### src/rtl/mmio_apu_regs.sv
// mmio_apu_regs: MMIO register block for the APU (control, sample tick divider, channel config, command FIFO)
module mmio_apu_regs #(
  parameter logic [7:0] BASE       = 8'h09,
  parameter int         FIFO_DEPTH = 8
) (
  input  logic         clk,
  input  logic         rst,
  input  logic [31:0]  s_addr,
  input  logic         s_en,
  input  logic         s_we,
  input  logic [31:0]  s_wdata,
  output logic [31:0]  s_rdata,
  output logic         apu_enable,
  output logic         tick,
  output logic [127:0] ch_cfg,
  output logic         cmd_valid,
  output logic [31:0]  cmd_data,
  input  logic         cmd_ready,
  output logic         irq
);
  localparam int AW = $clog2(FIFO_DEPTH);
  logic [1:0]        r_ctrl;
  logic              r_irq_pend, r_ovf;
  logic [15:0]       r_tick_div, r_div_cnt;
  logic [31:0]       r_tick_cnt, r_rdata;
  logic [3:0][31:0]  r_ch_cfg;
  logic [31:0]       r_mem [FIFO_DEPTH];
  logic [AW-1:0]     r_wr_ptr, r_rd_ptr;
  logic [AW:0]       r_count;
  logic              w_acc, w_wr, w_rd, w_st, w_tick, w_pop, w_push_req, w_push, w_unused;
  logic [5:0]        w_off;
  logic [31:0]       w_rd_val;
  assign w_acc      = s_en && s_addr[31:24] == BASE;
  assign w_wr       = w_acc && s_we;
  assign w_rd       = w_acc && !s_we;
  assign w_off      = s_addr[7:2];
  assign w_st       = w_wr && w_off == 6'h01;
  assign w_tick     = r_ctrl[0] && r_div_cnt == r_tick_div;
  assign w_pop      = cmd_valid && cmd_ready;
  assign w_push_req = w_wr && w_off == 6'h04;
  // count is at most FIFO_DEPTH, so its MSB alone marks full
  assign w_push     = w_push_req && (!r_count[AW] || w_pop);
  assign w_unused   = ^{s_addr[23:8], s_addr[1:0]};
  assign s_rdata    = r_rdata;
  assign apu_enable = r_ctrl[0];
  assign tick       = w_tick;
  assign ch_cfg     = r_ch_cfg;
  assign irq        = r_irq_pend && r_ctrl[1];
  assign cmd_valid  = r_count != '0;
  assign cmd_data   = r_mem[r_rd_ptr];
  always_comb begin
    w_rd_val = '0;
    case (w_off)
      6'h00:                      w_rd_val = {30'b0, r_ctrl};
      6'h01:                      w_rd_val = {16'b0, 8'(r_count), 6'b0, r_ovf, r_irq_pend};
      6'h02:                      w_rd_val = {16'b0, r_tick_div};
      6'h03:                      w_rd_val = r_tick_cnt;
      6'h08, 6'h09, 6'h0A, 6'h0B: w_rd_val = r_ch_cfg[w_off[1:0]];
      default:                    w_rd_val = '0;
    endcase
  end
  always_ff @(posedge clk) begin
    if (rst) begin
      r_ctrl     <= '0;
      r_irq_pend <= 1'b0;
      r_ovf      <= 1'b0;
      r_tick_div <= '0;
      r_div_cnt  <= '0;
      r_tick_cnt <= '0;
      r_ch_cfg   <= '0;
      r_wr_ptr   <= '0;
      r_rd_ptr   <= '0;
      r_count    <= '0;
      r_rdata    <= '0;
    end else begin
      if (w_rd) r_rdata <= w_rd_val;
      if (w_wr && w_off == 6'h00) r_ctrl <= s_wdata[1:0];
      if (w_wr && w_off == 6'h02) r_tick_div <= s_wdata[15:0];
      if (w_wr && w_off[5:2] == 4'h2) r_ch_cfg[w_off[1:0]] <= s_wdata;
      // sticky flags: a same-cycle set beats the write-one-to-clear
      r_irq_pend <= (w_tick && r_ctrl[1]) || (r_irq_pend && !(w_st && s_wdata[0]));
      r_ovf      <= (w_push_req && !w_push) || (r_ovf && !(w_st && s_wdata[1]));
      r_div_cnt  <= (!r_ctrl[0] || w_tick || (w_wr && w_off == 6'h02)) ? '0 : r_div_cnt + 16'd1;
      if (w_tick) r_tick_cnt <= r_tick_cnt + 32'd1;
      if (w_push) r_wr_ptr <= r_wr_ptr + AW'(1);
      if (w_pop) r_rd_ptr <= r_rd_ptr + AW'(1);
      r_count <= r_count + (AW+1)'(w_push) - (AW+1)'(w_pop);
    end
  end
  always_ff @(posedge clk) begin
    if (w_push) r_mem[r_wr_ptr] <= s_wdata;
  end
endmodule

### config.mk
export PLATFORM = asap7
export DESIGN_NAME = mmio_apu_regs
export DESIGN_NICKNAME = d
export VERILOG_FILES = /design/src/rtl/mmio_apu_regs.sv
export SDC_FILE = /design/constraint.sdc
export NUM_CORES = 1
export LEC_CHECK = 0
export ABC_AREA = 1
export BUFFER_PORTS_ARGS = -buffer_cell BUFx4_ASAP7_75t_R
export CORE_ASPECT_RATIO = 1.4
export CORE_MARGIN = 1
export CORE_UTILIZATION = 32
export CORNER = BC
export CTS_CLUSTER_SIZE = 25
export DETAILED_ROUTE_END_ITERATION = 10
export GPL_TIMING_DRIVEN = 0
export HOLD_SLACK_MARGIN = 2.0
export PLACE_DENSITY_LB_ADDON = 0.08
export SYNTH_ARGS = -nofsm -noshare
export SYNTH_HDL_FRONTEND = slang
export SYNTH_SLANG_ARGS = --single-unit
### constraint.sdc
# times in ps, capacitances in fF
create_clock -name clk -period 335 [get_ports clk]
set_input_delay 67 -clock clk [delete_from_list [all_inputs] [get_ports clk]]
set_output_delay 67 -clock clk [all_outputs]
set_load 2 [all_outputs]
==> impl_summary.txt, run 1 <==
----------------------------------------------------
[Outcome]
  Status ... completed

[GRT]
  GRT Util Overall ... 10.2%
  Grt ovf ... 0
  First-pass GRT wire length ... 15,800 um
  Largest net degree at the start of global routing ... 26
  Number of global-route vias before repair ... 24,700

[Floorplan]
  Number of placed I/O pins ... 265
  Placeable core region ... 1140 um2
  Site row count ... 148
  Height of the die ... 42.1 um
  Die footprint ... 1290 um2
  Initial standard-cell utilization of the core ... 32.2%
  Die Span X ... 30.6 um

[Synth]
  Per-instance average area after synthesis ... 0.124 um2
  Synthesized instance count ... 2,973
  Synth Net Count ... 3,043
  Seq cells post-synth ... 497
  Number of different library cells in the post-synthesis netlist ... 43
  Share of flip-flops with an asynchronous set or reset ... 0%
  Count of yosys warnings during synthesis ... 1
  Portion of the post-synthesis area used by sequential elements ... 39.5%
  Netlist area before placement ... 367 um2
  Leading register cell type out of synthesis ... DFFHQNx1

[Timing]
  Transition at the pin with the smallest max-transition slack ... 85.5 ps
  # setup viols final ... 0
  Final period util ... 99.1%
  Relative max-transition margin ... 73.3%
  Final count of pins violating max slew ... 0
  Worst clock skew ... 9.38 ps
  Unrepaired setup endpoints after global routing ... yes
  Worst hold slack after final layout ... 6.39 ps
  Minimum period implied by the final worst setup slack ... 332 ps
  Upper clock frequency limit ... 3010 MHz
  Final Hold Vio Count ... 0

[Clock tree]
  Clock tree buffer depth ... 3
  CTS tree ... done
  Skew-Pair Late Insertion Delay ... 80 ps
  Deepest level of the CTS H-tree ... 1
  Clock transition at the register clock pins on the worst setup and hold paths after CTS ... 22 ps
  Clock root buffer ... BUFx8
  Clk sinks ... 497
  TritonCTS buffer count ... 27

[Routing]
  Remaining design rule violation count ... 0
  Final wirelength ... 11,200 um
  Detailed Routing Iterations Pass 1 ... 4
  Total vias in the final route ... 26,700
  DRT antenna net count ... 0
  Routed wire per std cell ... 3.07 um
  Vias per std cell ... 7.31
  1st-iter DRT viols ... 287

[Run]
  Max Cap Viol ... 0

[Finish]
  P&R area growth vs syn ... 13.7%
  Number of filler cells placed in the layout ... 5,761
  Inserted Diodes ... 0
  Fraction of layout instances using a drive strength above 1 ... 23.3%
  Most frequent cells in the layout ... INVx1, AO21x1, DFFHQNx1
  Utilization of the core after routing ... 36.6%
  Nets ... 3,329
  Most common cell after layout, fill and taps aside ... INVx1

[Worst setup path]
  Maximum fanout along the worst path ... 10
  Critical path type ... flip-flop to output port
  CP peak stage delay ... 48 ps
  Buf+Inv Stages, Crit Path ... 4
  Kind of start point of the critical path ... flip-flop
  Chain of cells forming the critical path ... INVx2 > BUFx6f > BUFx6f > AO21x1 > AO21x1 > AO21x1 > NAND2x1 > BUFx4
  Critical path data required time ... 268 ps
  CP delay by family, top ... buffers and inverters
  Critical path capture point type ... output port
  Data arrival time of the worst path ... 265 ps
  Library cell contributing the largest single delay on the critical path ... DFFHQNx1
  CP dominant cell by count ... AO21x1

[Pwr]
  Total power density per cell area ... 12,000 nW/um2
  Static Leak ... 0.277 uW
  Largest voltage drop on the vdd net ... 0.00489 V

[Placed design]
  Dpl hpwl ... 9320 um
  # port buffers ... 245
  GP Congestion ... 0.592

[Worst hold path]
  Classification of the worst-slack hold path ... input port to flip-flop

----------------------------------------------------
-- synth_stat cells (4+ instances only) --
| master | count | area (um2) |
|---|---|---|
| AND2x2 | 22 | 1.92 |
| AND3x1 | 24 | 2.10 |
| AND4x1 | 10 | 1.02 |
| AO21x1 | 503 | 44.0 |
| AO22x1 | 64 | 8.40 |
| AOI21x1 | 162 | 18.9 |
| AOI221x1 | 5 | 1.02 |
| BUFx2 | 169 | 12.3 |
| BUFx3 | 52 | 4.55 |
| BUFx4f | 6 | 0.700 |
| DFFHQNx1 | 497 | 145 |
| INVx1 | 521 | 22.8 |
| NAND2x1 | 147 | 12.9 |
| NAND2x2 | 10 | 1.46 |
| NAND3x1 | 13 | 2.08 |
| NOR2x1 | 76 | 6.65 |
| NOR2x2 | 6 | 0.875 |
| NOR3x1 | 9 | 1.44 |
| OA211x2 | 19 | 2.22 |
| OA21x2 | 127 | 13.0 |
| OAI21x1 | 467 | 54.5 |
| OAI22x1 | 6 | 0.875 |
| OR2x2 | 6 | 0.525 |
| OR4x1 | 4 | 0.408 |
| XNOR2x2 | 4 | 0.642 |
| XOR2x2 | 14 | 2.25 |
-- per-layer routing --
metal | wire [um] | vias up | global-route usage [%]
M1 | - | 10300 | -
M2 | 4150 | 15200 | 21.5
M3 | 6240 | 1022 | 24.6
M4 | 625 | 151 | 1.36
M5 | 204 | 0 | 1.34
M6 | 0 | 0 | 0
M7 | 0 | - | 0
-- final timing paths --
kind	start	slack [ps]	endpoint	depth (start not counted)
setup / recovery	flip-flop	3	cmd_data[2]	8
hold / removal	s_wdata[8]	6	ch_cfg[8]	3
setup reg to reg	r_div_cnt[2]	60	r_div_cnt[6]	10
hold reg to reg	r_tick_cnt[22]	38	r_tick_cnt[22]	1
-- flip-flops by register name, summed over array words and instances, names as in the netlist, named ones only --
| signal | cells |
|---|---|
| r_rd_ptr | 3 |
| r_div_cnt | 16 |
| r_count | 4 |
| r_irq_pend | 1 |
| r_ovf | 1 |
| r_tick_cnt | 32 |
| r_ctrl | 2 |
| r_wr_ptr | 3 |
| r_mem | 256 |
| r_tick_div | 16 |
| s_rdata | 32 |
| ch_cfg | 128 |
-- worst reg2reg max path, stage delays in order, from the launching register on --
cell and delay (ps):
DFFHQNx1 42, INVx1 20, NAND2x1 10, NAND2x1 12, NOR2x1 11, NAND3x1 19, NOR3x2 22, BUFx3 26
INVx2 27, BUFx3 44, AND4x1 33
-- area by class of cell --
class	instances	area, um2	area share [%]
Multi-Input combinational cell	1717	180	43.2
Inverter	525	23.1	5.53
Tap cell	371	10.8	2.59
Timing Repair Buffer	258	26.2	6.27
Sequential cell	497	145	34.7
Buffer	233	20.0	4.80
Clock buffer	38	10.8	2.58
Clock inverter	10	1.37	0.328
-- timing repair --
item	CTS	global route
pin swaps	1	6
setup buffers	9	0
endpoints found under the hold margin	5	0
gates resized for setup	39	26
hold buffers	3	0
gates cloned	0	1
setup endpoints to repair	33	32
-- per-stage QoR --
stage                     std cells  total power (uW)  worst slack [ps]  cell area (um2)  setup TNS [ps]
after floorplan                2973              2970              72.0              367               0
after global placement         3589              3250              28.9              403               0
after detailed placement       3589              3250              28.7              403               0
after CTS                      3648              5010             0.212              417               0
after global routing           3649              5120             -7.94              418            -179
final                          3649              4990              3.03              418               0
-- cells by family (layout without fill, tap and decap cells) --
logic type | Yosys count | after routing | synth area share, %
AND/OR/NAND/NOR | 336 | 336 | 8.96
AO/OA/AOI/OAI | 1361 | 1361 | 39.3
XOR/XNOR | 19 | 19 | 0.834
adder cells (fa/ha/maj) | 1 | 1 | 0.0556
flip-flops | 497 | 497 | 39.5
buffers and inverters | 759 | 1064 | 11.4
-- where the power goes --
part	total, uW	internal [uW]	switching [uW]
Sequential	2260	2250	10.6
Clock	1790	934	859
Combinational	942	429	513
Total	4990	3610	1380
(Power assumes the default switching activity.)
==> run 2, diff against run 1 <==
--- a/config.mk
+++ b/config.mk
@@ -7,7 +7,6 @@
 export LEC_CHECK = 0
 export ABC_AREA = 1
 export BUFFER_PORTS_ARGS = -buffer_cell BUFx4_ASAP7_75t_R
-export CORE_ASPECT_RATIO = 1.4
 export CORE_MARGIN = 1
 export CORE_UTILIZATION = 32
 export CORNER = BC
==> run 2 against run 1 <==
The run now ends with negative setup slack unresolved; design area about the same; register-to-register slack improved by 11 ps; wire length up 0.40%; hold slack better by 1.7 ps; maximum frequency shrank 1.3%; final cell count down 1.1%; critical endpoint is now cmd_data[1]; global-route usage up 0.079 points.
==> impl_summary.txt, run 2 (synthesis gave the netlist of run 1 again) <==
----------------------------------------------------
[Pwr]
  Power after layout ... 5060 uW
  Total power density per cell area ... 12,100 nW/um2
  Largest voltage drop on the vdd net ... 0.00565 V
  Static Leak ... 0.278 uW

[Worst setup path]
  Kind of start point of the critical path ... flip-flop
  Reg2Reg Depth ... 10
  Data arrival time of the worst path ... 269 ps
  Worst reg2reg startpoint ... r_tick_div[6]
  Critical path capture point type ... output port
  Maximum fanout along the worst path ... 10
  Critical path data required time ... 268 ps
  CP delay by family, top ... buffers and inverters
  Worst-case register-to-register setup slack ... 70 ps
  Stages on worst setup path ... 8
  Chain of cells forming the critical path ... INVx2 > BUFx6f > BUFx6f > AO21x1 > AO21x1 > AO21x1 > NAND2x1 > BUFx4
  CP dominant cell by count ... AO21x1
  Endpoint of the most critical register-to-register path ... r_div_cnt[4]
  CP peak stage delay ... 49 ps
  Critical path type ... flip-flop to output port
  Buf+Inv Stages, Crit Path ... 4
  Library cell contributing the largest single delay on the critical path ... DFFHQNx1

[Clock tree]
  Clock tree buffer depth ... 3
  TritonCTS buffer count ... 29
  Skew-Pair Late Insertion Delay ... 81 ps
  Clock transition at the register clock pins on the worst setup and hold paths after CTS ... 16 ps
  Deepest level of the CTS H-tree ... 1
  CTS tree ... done
  Clk sinks ... 497
  Clock root buffer ... BUFx8

[Finish]
  Most frequent cells in the layout ... INVx1, AO21x1, DFFHQNx1
  Most common cell after layout, fill and taps aside ... INVx1
  Nets ... 3,344
  Max FFs per register ... 256
  P&R area growth vs syn ... 13.7%
  Inserted Diodes ... 0
  Largest reg by FF count ... r_mem
  Fraction of layout instances using a drive strength above 1 ... 24.0%
  Utilization of the core after routing ... 36.6%

[Placed design]
  # port buffers ... 245
  Dpl hpwl ... 9200 um
  GP Congestion ... 0.601

[GRT]
  Largest net degree at the start of global routing ... 25
  GRT Util Overall ... 10.3%
  Grt ovf ... 0
  Number of global-route vias before repair ... 24,700
  First-pass GRT wire length ... 15,900 um

[Outcome]
  Violations in the final reports ... negative setup slack
  Status ... finished, violations left

[Routing]
  Total vias in the final route ... 27,100
  Remaining design rule violation count ... 0
  1st-iter DRT viols ... 403
  Final wirelength ... 11,300 um
  Vias per std cell ... 7.51
  DRT antenna net count ... 0
  Detailed Routing Iterations Pass 1 ... 4
  Routed wire per std cell ... 3.12 um

[Timing]
  Relative max-transition margin ... 75.1%
  Worst-case setup margin in the final layout ... -1.18 ps
  Worst clock skew ... 8.07 ps
  Transition at the pin with the smallest max-transition slack ... 79.8 ps
  Unrepaired setup endpoints after global routing ... yes
  Final count of pins violating max slew ... 0
  Minimum period implied by the final worst setup slack ... 336 ps
  Final Hold Vio Count ... 0
  Final period util ... 100%
  # setup viols final ... 2
  Upper clock frequency limit ... 2970 MHz

[Floorplan]
  Placeable core region ... 1140 um2
  Height of the die ... 35.9 um
  Die footprint ... 1290 um2
  Die Span X ... 35.9 um
  Number of placed I/O pins ... 265
  Initial standard-cell utilization of the core ... 32.2%
  Site row count ... 125

[Worst hold path]
  Worst hold stages ... 2
  Worst Hold Path EP ... r_mem[5][27]
  Classification of the worst-slack hold path ... input port to flip-flop
  Worst min-delay path startpoint ... s_wdata[27]

[Run]
  Max Cap Viol ... 0

----------------------------------------------------
## run 2: changes by cell type in the layout (fill, tap and decap cells not counted), sizes merged
cell / delta
BUF: +15
INV: +3
## run 2: stage by stage
stage	worst slack, ps	TNS (ps)	hold WS (ps)	instance area [um2]	instances
floorplan	72.0	0	35.1	367	2973
global placement	30.7	0	36.2	401	3531
detailed placement	28.8	0	36.3	401	3531
CTS	-5.57	-115	2.06	417	3602
global route	-13.9	-349	2.70	418	3609
finish	-1.18	-2.02	8.12	418	3609
## run 2: report_power, final
group	total [uW]	switching [uW]	internal, uW
clock network	1850	880	969
registers	2260	10.9	2250
logic	952	522	429
total	5060	1410	3650
## run 2: layout make-up
class                           instances  area [um2]
Clock inverter                         13        1.62
Inverter                              525        23.1
Sequential cell                       497         145
Buffer                                233        20.0
Tap cell                              313        9.13
Clock buffer                           40        11.1
Multi-Input combinational cell       1717         181
Timing Repair Buffer                  271        27.1
Fill cell                            5696         723
## run 2: routing by layer
metal	track usage (%)	up-vias	wire, um
M7	0	-	0
M6	0	2	0
M5	1.71	4	331
M1	-	10300	-
M3	22.7	1204	5770
M2	23.4	15300	4480
M4	1.78	238	679
## run 2: worst max-delay path by stage
stage	slack [ps]	from	end
after floorplan	72	s_addr[30]	r_count[1]
after global placement	31	s_addr[29]	r_mem[5][27]
after detailed placement	29	s_addr[30]	r_mem[5][29]
after CTS	-6	flip-flop	cmd_data[9]
after global routing	-14	flip-flop	cmd_data[1]
final	-1	flip-flop	cmd_data[1]
## run 2: timing repair
item	CTS	global route
setup endpoints to repair	33	33
pin swaps	5	4
resized for setup	62	12
hold endpoints to repair	20	0
hold buffers	16	0
gates cloned	1	0
setup buffers	2	7
==> run 3, diff against run 2 <==
--- a/config.mk
+++ b/config.mk
@@ -7,6 +7,7 @@
 export LEC_CHECK = 0
 export ABC_AREA = 1
 export BUFFER_PORTS_ARGS = -buffer_cell BUFx4_ASAP7_75t_R
+export CORE_ASPECT_RATIO = 2
 export CORE_MARGIN = 1
 export CORE_UTILIZATION = 32
 export CORNER = BC
==> run 3 against run 2 <==
The run now ends clean; wire length up 4.9%; via count down 1.8%; core utilization up 0.089 points; count of clock-buffer cells in the layout down 1; hold slack better by 9.3 ps; final cell count up 0.64%; setup slack better by 11 ps; clock power up 9%; sequential power about the same; power up 3.3%; maximum frequency up 3.3%.
==> impl_summary.txt, run 3 (synthesis gave the netlist of run 1 again) <==
----------------------------------------------------
[GRT]
  Largest net degree at the start of global routing ... 26
  GRT Util Overall ... 10.7%
  Grt ovf ... 0
  Number of global-route vias before repair ... 24,900
  First-pass GRT wire length ... 16,400 um

[Timing]
  # setup viols final ... 0
  Worst-case setup margin in the final layout ... 9.49 ps
  Minimum period implied by the final worst setup slack ... 326 ps
  Final Hold Vio Count ... 0
  Upper clock frequency limit ... 3070 MHz
  Worst clock skew ... 8.72 ps
  Final period util ... 97.2%
  Final count of pins violating max slew ... 0
  Unrepaired setup endpoints after global routing ... no
  Relative max-transition margin ... 72.1%
  Final TNS setup ... 0 ps
  Worst hold slack after final layout ... 17.4 ps
  Transition at the pin with the smallest max-transition slack ... 89.3 ps

[Pwr]
  Largest voltage drop on the vdd net ... 0.00603 V
  Static Leak ... 0.280 uW
  Total power density per cell area ... 12,500 nW/um2

[Finish]
  Most common cell after layout, fill and taps aside ... INVx1
  Cell area after layout ... 420 um2
  Area of all sequential standard cells ... 145 um2
  Number of filler cells placed in the layout ... 5,670
  Utilization of the core after routing ... 36.7%
  Nets ... 3,333
  Max FFs per register ... 256
  Fraction of layout instances using a drive strength above 1 ... 23.5%
  P&R area growth vs syn ... 14.2%
  Inserted Diodes ... 0
  Most frequent cells in the layout ... INVx1, AO21x1, DFFHQNx1
  Largest reg by FF count ... r_mem
  Area of the multi-input gates ... 181 um2

[Run]
  Max Cap Viol ... 0

[Floorplan]
  Site row count ... 177
  Height of the die ... 49.9 um
  Die Span X ... 26.0 um
  Placeable core region ... 1140 um2
  Die footprint ... 1300 um2
  Number of placed I/O pins ... 265
  Initial standard-cell utilization of the core ... 32.1%

[Clock tree]
  Deepest level of the CTS H-tree ... 1
  TritonCTS buffer count ... 25
  Clk sinks ... 497
  Clock root buffer ... BUFx16f
  Skew-Pair Late Insertion Delay ... 71 ps
  Clock transition at the register clock pins on the worst setup and hold paths after CTS ... 18 ps
  CTS tree ... done
  Clock tree buffer depth ... 3
  Quantity of hold-fixing buffers added after cts ... 0

[Worst setup path]
  Critical path type ... flip-flop to output port
  Critical path data required time ... 268 ps
  Kind of start point of the critical path ... flip-flop
  Maximum fanout along the worst path ... 10
  Data arrival time of the worst path ... 259 ps
  Critical path capture point type ... output port
  Worst reg2reg startpoint ... r_div_cnt[2]

[Placed design]
  GP Congestion ... 0.606
  Placement Setup Slack ... 21.6 ps
  Dpl hpwl ... 10,000 um
  Dpl cell area ... 403 um2
  # port buffers ... 245

[Routing]
  Routed wire per std cell ... 3.25 um
  Remaining design rule violation count ... 0
  Final wirelength ... 11,800 um
  Vias per std cell ... 7.33
  Detailed Routing Iterations Pass 1 ... 4
  DRT antenna net count ... 0
  Total vias in the final route ... 26,600
  1st-iter DRT viols ... 307

[Worst hold path]
  Worst min-delay path startpoint ... s_wdata[8]
  Classification of the worst-slack hold path ... input port to flip-flop

[Outcome]
  Status ... completed

----------------------------------------------------
## run 3: final timing paths
path / end / cells past startpoint / slack [ps]
worst max register to register: r_tick_cnt[16] / 11 / 59
worst min-delay path: r_mem[5][8] / 2 / 17
worst max-delay path: cmd_data[4] / 7 / 9
worst min register to register: r_tick_cnt[22] / 1 / 37
## run 3: final cells by class
| class | instances | share of cell area, % |
|---|---|---|
| Multi-Input combinational cell | 1717 | 43.0 |
| Sequential cell | 497 | 34.6 |
| Timing Repair Buffer | 264 | 6.39 |
| Inverter | 525 | 5.51 |
| Buffer | 233 | 4.76 |
| Clock buffer | 39 | 3.22 |
| Tap cell | 354 | 2.46 |
| Clock inverter | 3 | 0.0591 |
## run 3: power by group
part | leakage (uW) | switching (uW) | internal [uW]
sequential | 0.0809 | 10.5 | 2250
combinational | 0.185 | 517 | 431
clock | 0.0140 | 819 | 1200
## run 3: worst max-delay path, stage by stage (launching register included)
cell	delay, ps
DFFHQNx1	45
BUFx3	27
BUFx2	31
AO21x1	20
AO21x1	16
AO21x1	16
NAND2x1	10
BUFx4	20
## run 3: stage by stage
step                      instances  total power, uW
final                          3632             5230
after CTS                      3621             5250
after detailed placement       3572             3250
after global routing           3632             5340
after floorplan                2973             2970
after global placement         3572             3250
## run 3: layer usage
layer | vias up | part of all wire [%] | global-route usage, % | wire length [um]
M4 | 158 | 4.8 | 1.15 | 564
M1 | 10300 | - | - | -
M2 | 15100 | 33 | 19.4 | 3840
M7 | - | 0 | 0 | 0
M6 | 0 | 0 | 0 | 0
M3 | 1055 | 60 | 27.7 | 7060
M5 | 0 | 2.9 | 2.26 | 345
## run 3: timing repair
| action | in CTS | in global routing |
|---|---|---|
| endpoints found under the hold margin | 0 | 0 |
| endpoints found under the setup margin | 33 | 29 |
| gates resized for setup | 41 | 15 |
| gates cloned | 1 | 1 |
| pin swaps | 2 | 4 |
| setup buffers | 7 | 10 |
